**config.mk**
```make
export PLATFORM = ihp-sg13g2
export DESIGN_NAME = ledger_reader
export DESIGN_NICKNAME = d
export VERILOG_FILES = /design/src/rtl/ledger_reader.sv
export SDC_FILE = /design/constraint.sdc
export NUM_CORES = 1
export LEC_CHECK = 0
export BUFFER_PORTS_ARGS = -buffer_cell sg13g2_buf_2
export CAP_MARGIN = 20
export CORE_MARGIN = 22
export CORE_UTILIZATION = 45
export DETAILED_ROUTE_END_ITERATION = 10
export PLACE_DENSITY = 0.81
export SLEW_MARGIN = 20
export SYNTH_ARGS = -nofsm -noshare
export SYNTH_HDL_FRONTEND = slang
export SYNTH_SLANG_ARGS = --single-unit
```
**constraint.sdc**
```tcl
create_clock -name clock -period 6.5 [get_ports clock]
set_input_delay 0.975 -clock clock [delete_from_list [all_inputs] [get_ports clock]]
set_output_delay 0.975 -clock clock [all_outputs]
set_load 0.03 [all_outputs]
```
**src/rtl/ledger_reader.sv**
```systemverilog
// ledger_reader: fetches one ledger word from the shared RAM and streams it
// out LSB chunk first over a valid/ready handshake.
//
// Ports:
//   clock, reset        system clock, asynchronous active-high reset
//   read_req            start pulse, sampled only while idle
//   access_sel          RAM region (0 = balances, 1 = hash chain), latched on accept
//   mem_busy            memory controller owns the RAM port this cycle
//   mem_result          RAM read data
//   rd_en               reader drives the RAM port (mux select + read request)
//   rd_access_type      latched access_sel presented to the RAM
//   byte_out, byte_idx  current chunk and its index
//   byte_valid          byte_out/byte_idx valid
//   byte_ready          consumer accepts the chunk
//   word_out            last captured word
//   busy                transaction in progress
//   done                one-cycle completion pulse
module ledger_reader #(
    parameter int unsigned WORD_WIDTH   = 48,
    parameter int unsigned BYTE_WIDTH   = 8,
    parameter int unsigned READ_LATENCY = 2   // 1..7
) (
    input  logic                  clock,
    input  logic                  reset,
    input  logic                  read_req,
    input  logic                  access_sel,
    input  logic                  mem_busy,
    input  logic [WORD_WIDTH-1:0] mem_result,
    output logic                  rd_en,
    output logic                  rd_access_type,
    output logic [BYTE_WIDTH-1:0] byte_out,
    output logic [2:0]            byte_idx,
    output logic                  byte_valid,
    input  logic                  byte_ready,
    output logic [WORD_WIDTH-1:0] word_out,
    output logic                  busy,
    output logic                  done
);

    localparam int unsigned NUM_BYTES = WORD_WIDTH / BYTE_WIDTH;
    localparam logic [2:0]  LAST_IDX  = 3'(NUM_BYTES - 1);
    localparam logic [2:0]  LAT_LAST  = 3'(READ_LATENCY - 1);

    typedef enum logic [2:0] {
        StIdle,
        StArb,
        StIssue,
        StSend,
        StDone
    } state_e;

    state_e                state_q;
    logic [2:0]            lat_cnt_q;
    logic [WORD_WIDTH-1:0] shift_q;

    // The low chunk of the shift register is always the chunk on offer; it is
    // all zeros outside SEND because the full word has been shifted out.
    assign byte_out = shift_q[BYTE_WIDTH-1:0];

    always_ff @(posedge clock or posedge reset) begin
        if (reset) begin
            state_q        <= StIdle;
            lat_cnt_q      <= '0;
            shift_q        <= '0;
            rd_en          <= 1'b0;
            rd_access_type <= 1'b0;
            byte_idx       <= '0;
            byte_valid     <= 1'b0;
            word_out       <= '0;
            busy           <= 1'b0;
            done           <= 1'b0;
        end else begin
            unique case (state_q)
                StIdle: begin
                    if (read_req) begin
                        rd_access_type <= access_sel;
                        busy           <= 1'b1;
                        state_q        <= StArb;
                    end
                end

                StArb: begin
                    if (!mem_busy) begin
                        lat_cnt_q <= '0;
                        rd_en     <= 1'b1;
                        state_q   <= StIssue;
                    end
                end

                StIssue: begin
                    if (mem_busy) begin
                        // Write path has priority: drop the read and re-arbitrate.
                        rd_en     <= 1'b0;
                        lat_cnt_q <= '0;
                        state_q   <= StArb;
                    end else if (lat_cnt_q == LAT_LAST) begin
                        // rd_en has now been high for READ_LATENCY cycles.
                        rd_en      <= 1'b0;
                        lat_cnt_q  <= '0;
                        shift_q    <= mem_result;
                        word_out   <= mem_result;
                        byte_idx   <= '0;
                        byte_valid <= 1'b1;
                        state_q    <= StSend;
                    end else begin
                        lat_cnt_q <= lat_cnt_q + 3'd1;
                    end
                end

                StSend: begin
                    if (byte_ready) begin
                        shift_q <= shift_q >> BYTE_WIDTH;
                        if (byte_idx == LAST_IDX) begin
                            byte_valid <= 1'b0;
                            byte_idx   <= '0;
                            done       <= 1'b1;
                            state_q    <= StDone;
                        end else begin
                            byte_idx <= byte_idx + 3'd1;
                        end
                    end
                end

                StDone: begin
                    done    <= 1'b0;
                    busy    <= 1'b0;
                    state_q <= StIdle;
                end

                default: state_q <= StIdle;
            endcase
        end
    end

endmodule
```
**ihp-sg13g2_excerpts/config.mk**
```make
# Some lines of ihp-sg13g2/config.mk
# A value set with ?= is a default, which the design's own settings replace.
export DONT_USE_CELLS += \
sg13g2_lgcp_1 \
sg13g2_sighold \
sg13g2_slgcp_1 \
sg13g2_dfrbp_2
export CORE_MARGIN ?= 17.5
export PLACE_DENSITY ?= 0.65
export MIN_ROUTING_LAYER    ?= Metal2
export MAX_ROUTING_LAYER    ?= Metal5
```
**ihp-sg13g2_excerpts/tech.lef**
```lef
# Some lines of ihp-sg13g2/lef/sg13g2_tech.lef
LAYER Metal2
  TYPE ROUTING ;
  DIRECTION VERTICAL ;
  PITCH 0.48 ;
  WIDTH 0.20 ;
END Metal2
LAYER Metal3
  TYPE ROUTING ;
  DIRECTION HORIZONTAL ;
  PITCH 0.42 ;
  WIDTH 0.20 ;
END Metal3
LAYER Metal4
  TYPE ROUTING ;
  DIRECTION VERTICAL ;
  PITCH 0.48 ;
  WIDTH 0.20 ;
END Metal4
LAYER Metal5
  TYPE ROUTING ;
  DIRECTION HORIZONTAL ;
  PITCH 0.42 ;
  WIDTH 0.20 ;
END Metal5
# Some lines of ihp-sg13g2/lef/sg13g2_stdcell.lef
SITE CoreSite
  CLASS CORE ;
  SIZE 0.48 BY 3.78 ;
END CoreSite
```
**ihp-sg13g2_excerpts/setRC.tcl**
```tcl
# Some lines of ihp-sg13g2/setRC.tcl
# Resistance in kohm and capacitance in pF, per um of wire. Final timing uses extracted values instead.
set_layer_rc -layer Metal2 -resistance 2.53519E-03 -capacitance 1.69121E-04
set_layer_rc -layer Metal3 -resistance 1.54329E-03 -capacitance 1.82832E-04
set_layer_rc -layer Metal4 -resistance 6.31424E-04 -capacitance 1.66454E-04
set_layer_rc -layer Metal5 -resistance 6.84051E-04 -capacitance 8.57431E-05
set_wire_rc -signal -resistance 2.07259E-03 -capacitance 1.73072E-04
set_wire_rc -clock -resistance 2.48603E-03 -capacitance 1.44812E-04
```
**ihp-sg13g2_excerpts/cells.lib**
```liberty
/* Excerpt of the cell library that the flow read, with its values unchanged. It holds, for a
   selection of cell families, the type with the most total area after synthesis (run 1). Some cells
   of the worst setup path after layout (run 1) are included. Delay tables are given for some arcs
   of that path. Further tables are examples, with their first few index points only. Other cells,
   attributes and tables are omitted. */
/* ihp-sg13g2/lib/sg13g2_stdcell_typ_1p20V_25C.lib */
library (sg13g2_stdcell_typ_1p20V_25C) {
  delay_model : table_lookup;
  capacitive_load_unit (1,pf);
  leakage_power_unit : "1pW";
  time_unit : "1ns";
  voltage_unit : "1V";
  nom_temperature : 25;
  nom_voltage : 1.2;
  operating_conditions (sg13g2_stdcell_typ_1p20V_25C) {
    process : 1;
    temperature : 25;
    voltage : 1.2;
  }
  power_lut_template (POWER_7x7ds1) {
    variable_1 : input_transition_time;
    variable_2 : total_output_net_capacitance;
  }
  lu_table_template (TIMING_DELAY_7x7ds1) {
    variable_1 : input_net_transition;
    variable_2 : total_output_net_capacitance;
  }
  power_lut_template (passive_POWER_7x1ds1) {
    variable_1 : input_transition_time;
  }
  cell (sg13g2_a21o_1) {
    area : 12.7008;
    cell_leakage_power : 158.296;
    pin (X) {
      direction : "output";
      function : "((A1*A2)+B1)";
    }
    pin (A1) {
      direction : "input";
      capacitance : 0.00271758;
      rise_capacitance : 0.00270998;
      fall_capacitance : 0.00272519;
    }
    pin (A2) {
      direction : "input";
      capacitance : 0.00280734;
      rise_capacitance : 0.00285139;
      fall_capacitance : 0.00276328;
    }
    pin (B1) {
      direction : "input";
      capacitance : 0.00263163;
      rise_capacitance : 0.00269596;
      fall_capacitance : 0.00256731;
    }
  }
  cell (sg13g2_buf_1) {
    area : 7.2576;
    cell_leakage_power : 110.317;
    pin (X) {
      direction : "output";
      function : "A";
      timing () {
        related_pin : "A";
        timing_sense : positive_unate;
        timing_type : combinational;
        cell_rise (TIMING_DELAY_7x7ds1) {
          index_1 ("0.0186, 0.0966, 0.174, 0.3294, 0.6408, 1.263, 2.5074");
          index_2 ("0.001, 0.0234, 0.039, 0.0648, 0.108, 0.18, 0.3");
          values ( \
            "0.0497009, 0.115315, 0.158891, 0.230819, 0.350969, 0.551218, 0.884669", \
            "0.0829743, 0.149228, 0.192875, 0.26469, 0.385024, 0.585176, 0.91895", \
            "0.103788, 0.170779, 0.214343, 0.286279, 0.406452, 0.606907, 0.940268", \
            "0.132908, 0.202704, 0.246186, 0.317797, 0.437829, 0.63809, 0.971759", \
            "0.172056, 0.249008, 0.292117, 0.363637, 0.483223, 0.683356, 1.01661", \
            "0.224761, 0.315172, 0.358203, 0.429152, 0.5489, 0.747993, 1.08054", \
            "0.295565, 0.406667, 0.45348, 0.525325, 0.64542, 0.845755, 1.1786" \
          );
        }
      }
    }
    pin (A) {
      direction : "input";
      capacitance : 0.00226339;
      rise_capacitance : 0.00229273;
      fall_capacitance : 0.00223405;
    }
  }
  cell (sg13g2_dfrbpq_1) {
    area : 48.9888;
    cell_leakage_power : 510.516;
    pin (Q) {
      direction : "output";
      function : "IQ";
    }
    pin (CLK) {
      direction : "input";
      capacitance : 0.00276968;
      rise_capacitance : 0.00296935;
      fall_capacitance : 0.00253673;
      internal_power () {
        rise_power (passive_POWER_7x1ds1) {
          index_1 ("0.0186, 0.0966");
          values ( \
            "0.0110468, 0.0106605" \
          );
        }
      }
    }
    pin (D) {
      direction : "input";
      capacitance : 0.00141962;
      rise_capacitance : 0.00140953;
      fall_capacitance : 0.00142972;
    }
    pin (RESET_B) {
      direction : "input";
      capacitance : 0.00508666;
      rise_capacitance : 0.00509659;
      fall_capacitance : 0.00507838;
    }
    ff (IQ,IQN) {
      clear : "RESET_B'";
      clocked_on : "CLK";
      next_state : "D";
    }
  }
  cell (sg13g2_mux2_1) {
    area : 18.144;
    cell_leakage_power : 246.339;
    pin (X) {
      direction : "output";
      function : "(!S*A0)+(S*A1)";
      internal_power () {
        related_pin : "S";
        rise_power (POWER_7x7ds1) {
          index_1 ("0.0186, 0.0966");
          index_2 ("0.001, 0.0234");
          values ( \
            "0.00907677, 0.00945737", \
            "0.00898543, 0.00934673" \
          );
        }
      }
    }
    pin (A0) {
      direction : "input";
      capacitance : 0.00278055;
      rise_capacitance : 0.00282301;
      fall_capacitance : 0.00273808;
    }
    pin (A1) {
      direction : "input";
      capacitance : 0.00288461;
      rise_capacitance : 0.0029269;
      fall_capacitance : 0.00284232;
    }
    pin (S) {
      direction : "input";
      capacitance : 0.00505031;
      rise_capacitance : 0.00509659;
      fall_capacitance : 0.00500403;
    }
  }
  cell (sg13g2_or2_1) {
    area : 9.072;
    pin (X) {
      direction : "output";
      function : "(A+B)";
      timing () {
        related_pin : "A";
        timing_sense : positive_unate;
        timing_type : combinational;
        cell_fall (TIMING_DELAY_7x7ds1) {
          index_1 ("0.0186, 0.0966, 0.174, 0.3294, 0.6408, 1.263, 2.5074");
          index_2 ("0.001, 0.0234, 0.039, 0.0648, 0.108, 0.18, 0.3");
          values ( \
            "0.0927283, 0.157376, 0.193404, 0.251186, 0.347438, 0.507274, 0.773598", \
            "0.122088, 0.187558, 0.223618, 0.281505, 0.377676, 0.537585, 0.803749", \
            "0.142595, 0.209748, 0.246085, 0.304107, 0.400403, 0.56034, 0.826462", \
            "0.172335, 0.242905, 0.279786, 0.338107, 0.434607, 0.594686, 0.861024", \
            "0.213307, 0.291009, 0.328787, 0.387454, 0.484162, 0.64445, 0.910705", \
            "0.26711, 0.357022, 0.396859, 0.456482, 0.553222, 0.713341, 0.979829", \
            "0.336375, 0.446058, 0.490839, 0.553883, 0.653295, 0.813734, 1.08136" \
          );
        }
      }
    }
    pin (A) {
      direction : "input";
      capacitance : 0.00246875;
      rise_capacitance : 0.0024593;
      fall_capacitance : 0.00247819;
    }
    pin (B) {
      direction : "input";
      capacitance : 0.00229712;
      rise_capacitance : 0.00234896;
      fall_capacitance : 0.00224527;
    }
  }
}
```
---- The excerpt's cells in the synthesized netlist (run 1) ----
instances and area
  cell              count  area of all instances (um^2)
  dfrbpq_1          110    5388.8
  mux2_1            130    2358.7
  a21o_1            16     203.2
  buf_1             22     159.7
  or2_1             3      27.2
  other types (16)  68     598.8
  all cells         349    8736.3

---- Cell delays on the worst setup path of the routed design (run 1) ----
With extracted wires. A load is pins plus wire; the timer also models wire resistance, so a delay can differ from the table's value at that load.
launch
  kind .................................... input -> register
  arrival at the input port ............... 0.9750 ns
arc by arc
  cell    pins    edges         input wire delay (ns)  input transition (ns)  load capacitance (pF)  arc delay (ns)  arrival at the output (ns)
  buf_2   A to X  fall to fall  0.0000                 0.0001                 0.0167                 0.0732          1.0483
  or2_1   A to X  fall to fall  0.0003                 0.0369                 0.0109                 0.1283          1.1769
  nor4_2  C to Y  fall to rise  0.0002                 0.0502                 0.0290                 0.2696          1.4466
  buf_1   A to X  rise to rise  0.0007                 0.2937                 0.0428                 0.2490          1.6964
  buf_1   A to X  rise to rise  0.0008                 0.1803                 0.0416                 0.2224          1.9195
  buf_1   A to X  rise to rise  0.0009                 0.1751                 0.0288                 0.1857          2.1062
  buf_1   A to X  rise to rise  0.0006                 0.1238                 0.0497                 0.2299          2.3367
  mux2_1  S to X  rise to fall  0.0004                 0.2072                 0.0041                 0.2089          2.5460
at the end point
  data arrival time ....................... 2.5460 ns
  data required time ...................... 6.6755 ns
  slack ................................... 4.1295 ns

==> qor.txt, run 1 <==
WL Metal4 = 57 um
HP Class = flip-flop to flip-flop
Pins over their fanout limit = 1
Number of well taps = 0
DR iter-0 viols = 94
Shortest period the worst path allows = 2370 ps
Peak supply drop = 0.00323 V
Crit path top cell by count = buf_1
Synth top area cells = dfrbpq_1, mux2_1, a21o_1
Root buf cell = buf_8
Post-CTS setup buffer count = 0
Crit path cell chain = buf_2 > or2_1 > nor4_2 > buf_1 > buf_1 > buf_1 > buf_1 > mux2_1
Vias = 2,985
Core area = 18,900 sq um
Fmax = 422 MHz
RSZ-0062 raised after global routing = false
Synth unique cells = 21
Period utilization = 36.5%
Register area share after synthesis = 61.7%
Final setup viols = 0
Placement Cell Area = 9880 sq um
Largest family of logic cells by synthesized area = multiplexers
Initial core utilization = 46.1%
Clock skew = 3.65 ps
Crit Path Category = primary input to flip-flop
Chip Width = 183 um
# resized after CTS = 0
Clk pin slew, worst setup/hold paths = 30 ps
# port buffers = 117
Post-synthesis simple-gate area fraction = 4.26%
HP Start = busy$_DFFE_PP0P_
Pre-Repair DR Iteration Count = 4
Most common cell in the netlist = mux2_1
Crit-path max cell delay = 270 ps
I/O pins = 118
Vias in the first global route = 3,420
Worst Hold Slack = 286 ps
Count of pins over their slew limit = 0
Vias/cell = 5.98
CTS Buf Count = 17
WP data required = 6680 ps
Placer Congestion = 0.559
Pin count of the biggest net entering global routing = 17
Most used DFF post-synth = dfrbpq_1
CTS tree = done
Routed WL = 15,600 um
PnR Total Power = 2.79 mW
FP Rows = 36
Clk sinks = 110
Die area = 33,600 sq um
Die H = 183 um
Reg2reg start = lat_cnt_q[0]$_DFFE_PP0P_
Wl on Metal2 = 8000 um
Syn Nets = 403
Leak Pwr = 601 nW
Overflow after GRT = 0
Routed WL per cell = 31.3 um
Hpwl dp = 12,600 um
Total Neg Setup Slack = 0 ps
Antenna violations before repair = 0
Share of cells above drive strength 1 = 27.1%
Area share of the largest cell type after synthesis = 61.7%
Max transition margin = 88.3%
CTS max path bufs = 2
First-pass GRT wire length = 23,600 um
GRT Total Usage = 6.26%
Hold Buf Count CTS = 0
CP startpoint = mem_busy
Status = finished with violations
Crit path max-delay cell type = nor4_2
Synth Warn # = 1
Top post-synthesis cells by count = mux2_1, dfrbpq_1, buf_1
Max_cap viols = 0
Worst-skew pair later-pin latency = 290 ps
DRC Markers = 0
Yosys reg bits = 110
Setup crit end kind = flip-flop
WP data arrival = 2550 ps
Fin nets = 553
Slack of the critical path = 4130 ps
PwrDens = 262 nW/um^2
Pre-CTS setup slack = 3860 ps
Synthesized cell area = 8740 sq um
Failing checks = fanout limit
Post-synthesis mux area share = 27.0%
Area grow syn2layout = 21.8%
Worst-Margin Slew = 294 ps
CP startpoint kind = primary input
H-tree depth = 4
Detail Route Metal3 WL = 7550 um
Post-synthesis cell count = 349
Xor and xnor fraction of the mapped netlist area = 0%
Ant. Diodes = 0
Cell taking the most area after synthesis = dfrbpq_1
Compound-Gate Fraction of Synth Area = 4.09%
Mapped Avg Cell Area = 25.0 sq um
Final Cell Area = 10,600 sq um
Crit Path Max Fanout = 8
Remaining antenna violation count = 0
Count of final hold-check violations = 0
-- state kept, by name, summed over array words and instances (netlist names) --
signal and flops:
state_q 3, byte_valid 1, byte_idx 3, rd_en 1, word_out 48, done 1, rd_access_type 1, busy 1
shift_q 48, lat_cnt_q 3
-- power by group --
part	switching [mW]	total, mW	internal, mW
registers	0.105	1.44	1.34
logic	0.395	0.794	0.398
clock network	0.182	0.552	0.369
total	0.683	2.79	2.10
-- path summary, 6_finish.rpt --
path | endpoint | slack [ps] | cells after the start
max in group asynchronous | word_out[30]$_DFFE_PP0P_ | 4240 | 7
min in group asynchronous | word_out[20]$_DFFE_PP0P_ | 1020 | 2
setup / recovery | word_out[26]$_DFFE_PP0P_ | 4130 | 8
hold reg to reg | busy$_DFFE_PP0P_ | 290 | 2
hold / removal | busy$_DFFE_PP0P_ | 290 | 2
setup reg to reg | word_out[26]$_DFFE_PP0P_ | 4610 | 7
-- cell type report --
cell class | instances | area, sq um
clock buffer | 17 | 749
fill | 954 | 8300
multi-input combinational | 203 | 3090
inverter | 9 | 49.0
sequential | 110 | 5390
clock inverter | 2 | 10.9
timing repair buffer | 158 | 1360
-- cells by family after synthesis --
family | Yosys count
flip-flops | 110
multiplexers | 130
AO/OA/AOI/OAI | 33
buffers and inverters | 36
AND/OR/NAND/NOR | 40
-- routing by layer --
layer   up-vias  GRT usage [%]  share of wire (%)
Metal1     1611              -                  -
Metal2     1360           15.0                 51
Metal3       14           10.6                 48
Metal4        0              0               0.37
Metal5        -              0                  0
-- metrics by stage --
stage | utilization (%) | std cells
final | 56.2 | 499
after global routing | 56.2 | 499
after CTS | 56.2 | 499
after detailed placement | 52.2 | 480
after global placement | 52.2 | 480
after floorplan | - | 349
-- layout by cell type, fill, tap and decap left out --
cell and n:
mux2_1 130, buf_2 117, dfrbpq_1 110, buf_1 41, a21o_1 16, buf_16 16
inv_1 11, a21oi_1 9, nor2_1 8, and2_1 8, o21ai_1 8, nand2b_1 5
nand2_1 5, or2_1 3, nand3b_1 3, nor2b_1 2, nand4_1 2, nor4_2 1
nand3_1 1, and3_1 1, nor4_1 1, buf_8 1
-- worst max-delay path: cells and delay by family --
family        cells  cell delay (ps)
buf+inv           5              960
mux               1              210
simple gates      2              400
No activity file was read; power rests on OpenSTA's default activity.
==> run 2: changes to the inputs <==
Settings changed: ABC_AREA from default to 1, PLACE_DENSITY 0.81 to 0.8.
Clock period 6.5 ns to 2.23 ns, I/O delays scaled along.
==> run 2 against run 1 <==
- the flow still finishes with violations (fanout limit)
- sequential share of layout area fell by 0.80 points
- wire length rose by 13%
- count of clock-buffer cells in the layout did not move
- via count rose by 29%
- combinational power rose to 2.7 times the previous value
- highest routed layer unchanged
- critical path depth rose by 1
- worst setup slack got worse by 3500 ps
- final area rose by 1.6%
- die area rose by 2.6%
==> qor.txt, run 2 <==
Status = finished with violations (unchanged)
Failing checks = fanout limit (unchanged)
Synth top area cells = dfrbpq_1, o21ai_1, nand2_1 (was dfrbpq_1, mux2_1, a21o_1)
WP data required = 2410 ps (was 6680 ps)
Post-synthesis cell count = 524 (was 349)
Most common cell in the netlist = dfrbpq_1 (was mux2_1)
Initial core utilization = 45.6% (was 46.1%)
Hold Buf Count CTS = 0 (unchanged)
Final setup viols = 0 (unchanged)
Die H = 186 um (was 183 um)
Number of well taps = 0 (unchanged)
DRC Markers = 0 (unchanged)
CP startpoint kind = flip-flop (was primary input)
Most used DFF post-synth = dfrbpq_1 (unchanged)
Fmax = 608 MHz
FP Rows = 37 (was 36)
GR peak layer = Metal2 (unchanged)
Vias in the first global route = 4,070 (was 3,420)
CP startpoint = state_q[0]$_DFFE_PP0P_ (was mem_busy)
Routed WL = 17,600 um (was 15,600 um)
Count of pins over their slew limit = 0 (unchanged)
Share of cells above drive strength 1 = 20.9% (was 27.1%)
Core area = 19,800 sq um (was 18,900 sq um)
Detail Route Metal3 WL = 8220 um (was 7550 um)
Pre-Repair DR Iteration Count = 4 (unchanged)
CTS Buf Count = 17 (unchanged)
Worst-skew pair later-pin latency = 300 ps (was 290 ps)
WP data arrival = 1830 ps (was 2550 ps)
DP Cell Count = 664 (was 480)
PwrDens = 737 nW/um^2 (was 262 nW/um^2)
Routed WL per cell = 25.7 um (was 31.3 um)
Setup crit end kind = flip-flop (unchanged)
Yosys reg bits = 110 (unchanged)
Metal2 Use GR = 17.0% (was 15.0%)
WL Metal4 = 156 um (was 57 um)
Crit path cell chain = nor2_2 > nand2_2 > nor2_2 > nand2_1 > buf_1 > buf_2 > buf_1 > buf_1 > mux2_1 (was buf_2 > or2_1 > nor4_2 > buf_1 > buf_1 > buf_1 > buf_1 > mux2_1)
Max transition margin = 89.1% (was 88.3%)
Metal3 Use GR = 11.7% (was 10.6%)
Top cell family by delay on the critical path = buffers and inverters (unchanged)
Area grow syn2layout = 19.7% (was 21.8%)
Crit-path max cell delay = 220 ps (was 270 ps)
Top post-synthesis cells by count = dfrbpq_1, nand2_1, o21ai_1 (was mux2_1, dfrbpq_1, buf_1)
Period utilization = 73.8%
Peak supply drop = 0.00676 V (was 0.00323 V)
RSZ-0062 raised after global routing = false (unchanged)
Max_cap viols = 0 (unchanged)
Synthesized cell area = 9040 sq um (was 8740 sq um)
DR iter-0 viols = 146 (was 94)
Pins over their fanout limit = 1 (unchanged)
Vias/cell = 5.64 (was 5.98)
HP Class = primary input to flip-flop (was flip-flop to flip-flop)
# fillers = 1,097 (was 954)
Root buf cell = buf_8 (unchanged)
Area share of the largest cell type after synthesis = 59.6% (was 61.7%)
Synth Warn # = 1 (unchanged)
First-pass GRT wire length = 27,000 um (was 23,600 um)
Most frequent cells in the layout = buf_2, dfrbpq_1, nand2_1 (was mux2_1, buf_2, dfrbpq_1)
H-tree depth = 4 (unchanged)
Fin nets = 737 (was 553)
Slack of the critical path = 585 ps (was 4130 ps)
Hpwl dp = 14,400 um (was 12,600 um)
Cell taking the most area after synthesis = dfrbpq_1 (unchanged)
Pin count of the biggest net entering global routing = 17 (unchanged)
Mapped Avg Cell Area = 17.2 sq um (was 25.0 sq um)
Crit Path Max Fanout = 8 (unchanged)
Reg2reg start = state_q[0]$_DFFE_PP0P_ (was lat_cnt_q[0]$_DFFE_PP0P_)
Leak Pwr = 628 nW (was 601 nW)
Non-Filler Instances = 683 (was 499)
CTS max path bufs = 2 (unchanged)
Pre-CTS setup slack = 585 ps (was 3860 ps)
HP Start = mem_result[43] (was busy$_DFFE_PP0P_)
Clk pin slew, worst setup/hold paths = 30 ps (about the same)
Crit Path Category = flip-flop to flip-flop (was primary input to flip-flop)
Antenna violations before repair = 0 (unchanged)
Syn Nets = 578 (was 403)
GR Util Metal4 = 0% (unchanged)
Remaining antenna violation count = 0 (unchanged)
Synth unique cells = 23 (was 21)
Post-CTS setup buffer count = 0 (unchanged)
Clock skew = 11.5 ps (was 3.65 ps)
Wl on Metal2 = 9210 um (was 8000 um)
Vias = 3,850 (was 2,985)
Crit path top cell by count = buf_1 (unchanged)
Worst-Margin Slew = 274 ps (was 294 ps)
Count of final hold-check violations = 0 (unchanged)
Chip Width = 186 um (was 183 um)
Ant. Diodes = 0 (unchanged)
I/O pins = 118 (unchanged)
# port buffers = 117 (unchanged)
Commonest non-fill, non-tap cell in the layout = buf_2 (was mux2_1)
Crit path buf inv count = 4 (was 5)
Shortest period the worst path allows = 1640 ps
Overflow after GRT = 0 (unchanged)
Clk sinks = 110 (unchanged)
Placer Congestion = 0.558 (was 0.559)
Total Neg Setup Slack = 0 ps (unchanged)
# resized after CTS = 0 (unchanged)
Crit path max-delay cell type = dfrbpq_1 (was nor4_2)
CTS tree = done (unchanged)
GRT Total Usage = 7.03% (was 6.26%)
Die area = 34,500 sq um (was 33,600 sq um)
Largest registers = shift_q (48), word_out (48) (unchanged)
Register area share after synthesis = 59.6% (was 61.7%)
run 2: cell types whose count changed after synthesis, moves of 15 or more:
cell / delta
mux2_1: -105
nand2_1: +98
o21ai_1: +82
inv_1: +62
nor2_1: +27
a21oi_1: +22
a21o_1: -15
run 2: tightest hold or removal path, stage by stage:
cell	delay (ps)
buf_2	60
nand2_1	50
o21ai_1	40
run 2: layout make-up:
type	count	area (sq um)	share of cell area [%]
clock buffer	17	749	6.93
clock inverter	2	10.9	0.101
inverter	72	396	3.66
multi-input combinational	306	2780	25.7
sequential	110	5390	49.8
timing repair buffer	176	1500	13.8
run 2: cells by family after synthesis:
family	count (synthesis)	synth area share [%]
flip-flops	110	59.6
buffers and inverters	108	9.66
XOR/XNOR	1	0.161
multiplexers	25	5.02
AND/OR/NAND/NOR	157	13.1
AO/OA/AOI/OAI	123	12.4
run 2: worst paths after layout:
path / endpoint / slack (ps) / cells past startpoint
max: word_out[22]$_DFFE_PP0P_ / 590 / 9
min: shift_q[43]$_DFFE_PP0P_ / 230 / 3
max reg2reg: word_out[22]$_DFFE_PP0P_ / 590 / 9
min reg2reg: byte_valid$_DFFE_PP0P_ / 290 / 2
max in group asynchronous: word_out[5]$_DFFE_PP0P_ / 1250 / 5
min in group asynchronous: word_out[13]$_DFFE_PP0P_ / 300 / 2
run 2: through the flow:
stage                     util (%)  hold slack [ps]  power, mW  instance area, sq um
after CTS                     54.6              212       8.03                 10800
after global placement        50.8              279       6.30                 10100
after detailed placement      50.8              286       6.40                 10100
after global routing          54.6              199       8.33                 10800
after floorplan                  -              273       5.70                  9040
final                         54.6              225       7.97                 10800
run 2: routing by layer:
metal,vias to the layer above,share of wire (%)
Metal3,39,47
Metal5,-,0
Metal4,0,0.89
Metal1,2074,-
Metal2,1737,52
run 2: report_power, final:
group	switching (mW)	internal, mW
clock network	0.541	1.08
registers	0.286	3.91
logic	1.36	0.790
==> run 3: changes to the inputs <==
Settings changed: ABC_AREA 1 to 0, PLACE_DENSITY 0.8 to 0.84.
Clock period 2.23 ns to 1.4 ns, I/O delays scaled along.
==> run 3 against run 2 <==
- the run still ends with fanout limit unresolved
- wire length is 8.4% lower
- global-route usage fell by 0.48 points
- final area about the same
- largest cell class unchanged
==> qor.txt, run 3 (same netlist as run 1, synthesis figures left out) <==
Status = finished with violations (unchanged)
Pin count of the biggest net entering global routing = 17 (unchanged)
Die H = 183 um (was 186 um)
Shortest period the worst path allows = 1300 ps (was 1640 ps)
Failing checks = fanout limit (unchanged)
Pre-CTS setup slack = 99.3 ps (was 585 ps)
Pre-Repair DR Iteration Count = 4 (unchanged)
# resized after CTS = 0 (unchanged)
Hold Buf Count CTS = 0 (unchanged)
Worst-Margin Slew = 274 ps (about the same)
Wl on Metal2 = 8750 um (was 9210 um)
Vias = 3,115 (was 3,850)
Fmax = 771 MHz (was 608 MHz)
# fillers = 947 (was 1,097)
Number of well taps = 0 (unchanged)
Core Util, Final = 57.1% (was 54.6%)
CP startpoint kind = flip-flop (unchanged)
Remaining antenna violation count = 0 (unchanged)
Ant. Diodes = 0 (unchanged)
Total Neg Setup Slack = 0 ps (unchanged)
Core area = 18,900 sq um (was 19,800 sq um)
Setup crit end kind = flip-flop (unchanged)
CTS Buf Count = 17 (unchanged)
Max_cap viols = 0 (unchanged)
Final setup viols = 0 (unchanged)
Leak Pwr = 597 nW (was 628 nW)
CTS tree = done (unchanged)
Crit Path Max Fanout = 8 (unchanged)
RSZ-0062 raised after global routing = false (unchanged)
DRC Markers = 0 (unchanged)
Count of final hold-check violations = 0 (unchanged)
Root buf cell = buf_8 (unchanged)
FP Rows = 36 (was 37)
PwrDens = 1200 nW/um^2 (was 737 nW/um^2)
First-pass GRT wire length = 24,300 um (was 27,000 um)
Post-CTS setup buffer count = 0 (unchanged)
Hpwl dp = 13,000 um (was 14,400 um)
Vias/cell = 6.08 (was 5.64)
Placer Congestion = 0.551 (was 0.558)
Pins over their fanout limit = 1 (unchanged)
Chip Width = 183 um (was 186 um)
Antenna violations before repair = 0 (unchanged)
Max transition margin = 89.1% (about the same)
WP data required = 1580 ps (was 2410 ps)
CTS max path bufs = 2 (unchanged)
Peak supply drop = 0.0134 V (was 0.00676 V)
Worst-skew pair later-pin latency = 300 ps (about the same)
Clock skew = 7.83 ps (was 11.5 ps)
Most frequent cells in the layout = mux2_1, buf_2, dfrbpq_1 (was buf_2, dfrbpq_1, nand2_1)
Initial core utilization = 46.1% (was 45.6%)
Area grow syn2layout = 23.7% (was 19.7%)
Slack of the critical path = 103 ps (was 585 ps)
WP data arrival = 1470 ps (was 1830 ps)
H-tree depth = 4 (unchanged)
Clk sinks = 110 (unchanged)
Routed WL per cell = 31.5 um (was 25.7 um)
Count of pins over their slew limit = 0 (unchanged)
Clk pin slew, worst setup/hold paths = 30 ps (about the same)
Vias in the first global route = 3,399 (was 4,070)
I/O pins = 118 (unchanged)
Share of cells above drive strength 1 = 29.1% (was 20.9%)
GRT Total Usage = 6.55% (was 7.03%)
Largest registers = shift_q (48), word_out (48) (unchanged)
HP Class = primary input to flip-flop (unchanged)
# port buffers = 117 (unchanged)
Detail Route Metal3 WL = 7260 um (was 8220 um)
Commonest non-fill, non-tap cell in the layout = mux2_1 (was buf_2)
Period utilization = 92.6% (was 73.8%)
Fin nets = 566 (was 737)
Overflow after GRT = 0 (unchanged)
Crit Path Category = flip-flop to flip-flop (unchanged)
DR iter-0 viols = 113 (was 146)
Die area = 33,600 sq um (was 34,500 sq um)
WL Metal4 = 104 um (was 156 um)
Routed WL = 16,100 um (was 17,600 um)
## run 3: report_power, final
group | internal (mW) | switching (mW)
combinational | 1.89 | 1.85
sequential | 6.21 | 0.500
clock | 1.71 | 0.843
## run 3: path summary, 6_finish.rpt
kind	startpoint	to	slack (ps)	cells past startpoint
max	lat_cnt_q[0]$_DFFE_PP0P_	shift_q[31]$_DFFE_PP0P_	100	6
min	access_sel	rd_access_type$_DFFE_PP0P_	110	2
max reg2reg	lat_cnt_q[0]$_DFFE_PP0P_	shift_q[31]$_DFFE_PP0P_	100	6
min reg2reg	byte_valid$_DFFE_PP0P_	byte_valid$_DFFE_PP0P_	300	2
max in group asynchronous	reset	shift_q[47]$_DFFE_PP0P_	760	5
min in group asynchronous	reset	byte_idx[0]$_DFFE_PP0P_	270	3
## run 3: metrics by stage
stage          total power [mW]  hold WS (ps)  cell area [sq um]  instances
3_3_place_gp               10.4           275              10000        491
2_1_floorplan              9.29           291               8740        349
5_1_grt                    13.5          82.4              10800        512
4_1_cts                    13.1          89.3              10800        512
6_report                   13.0           111              10800        512
3_5_place_dp               10.5           297              10100        493
## run 3: critical path, stage by stage, from the launching register on
cell and delay [ps]:
dfrbpq_1 240, nand2b_1 140, nor4_2 230, nor2_1 110
buf_4 110, buf_1 180, mux2_1 170
## run 3: final cells by class
class	instances	area, sq um	area share (%)
clock inverter	2	10.9	0.101
clock buffer	17	749	6.93
timing repair buffer	171	1520	14.1
inverter	9	50.8	0.470
sequential	110	5390	49.8
multi-input combinational	203	3090	28.6
## run 3: metal layers
metal	track usage (%)	part of all wire [%]
Metal2	16.5	54
Metal3	10.4	45
Metal4	0	0.65
Metal5	0	0
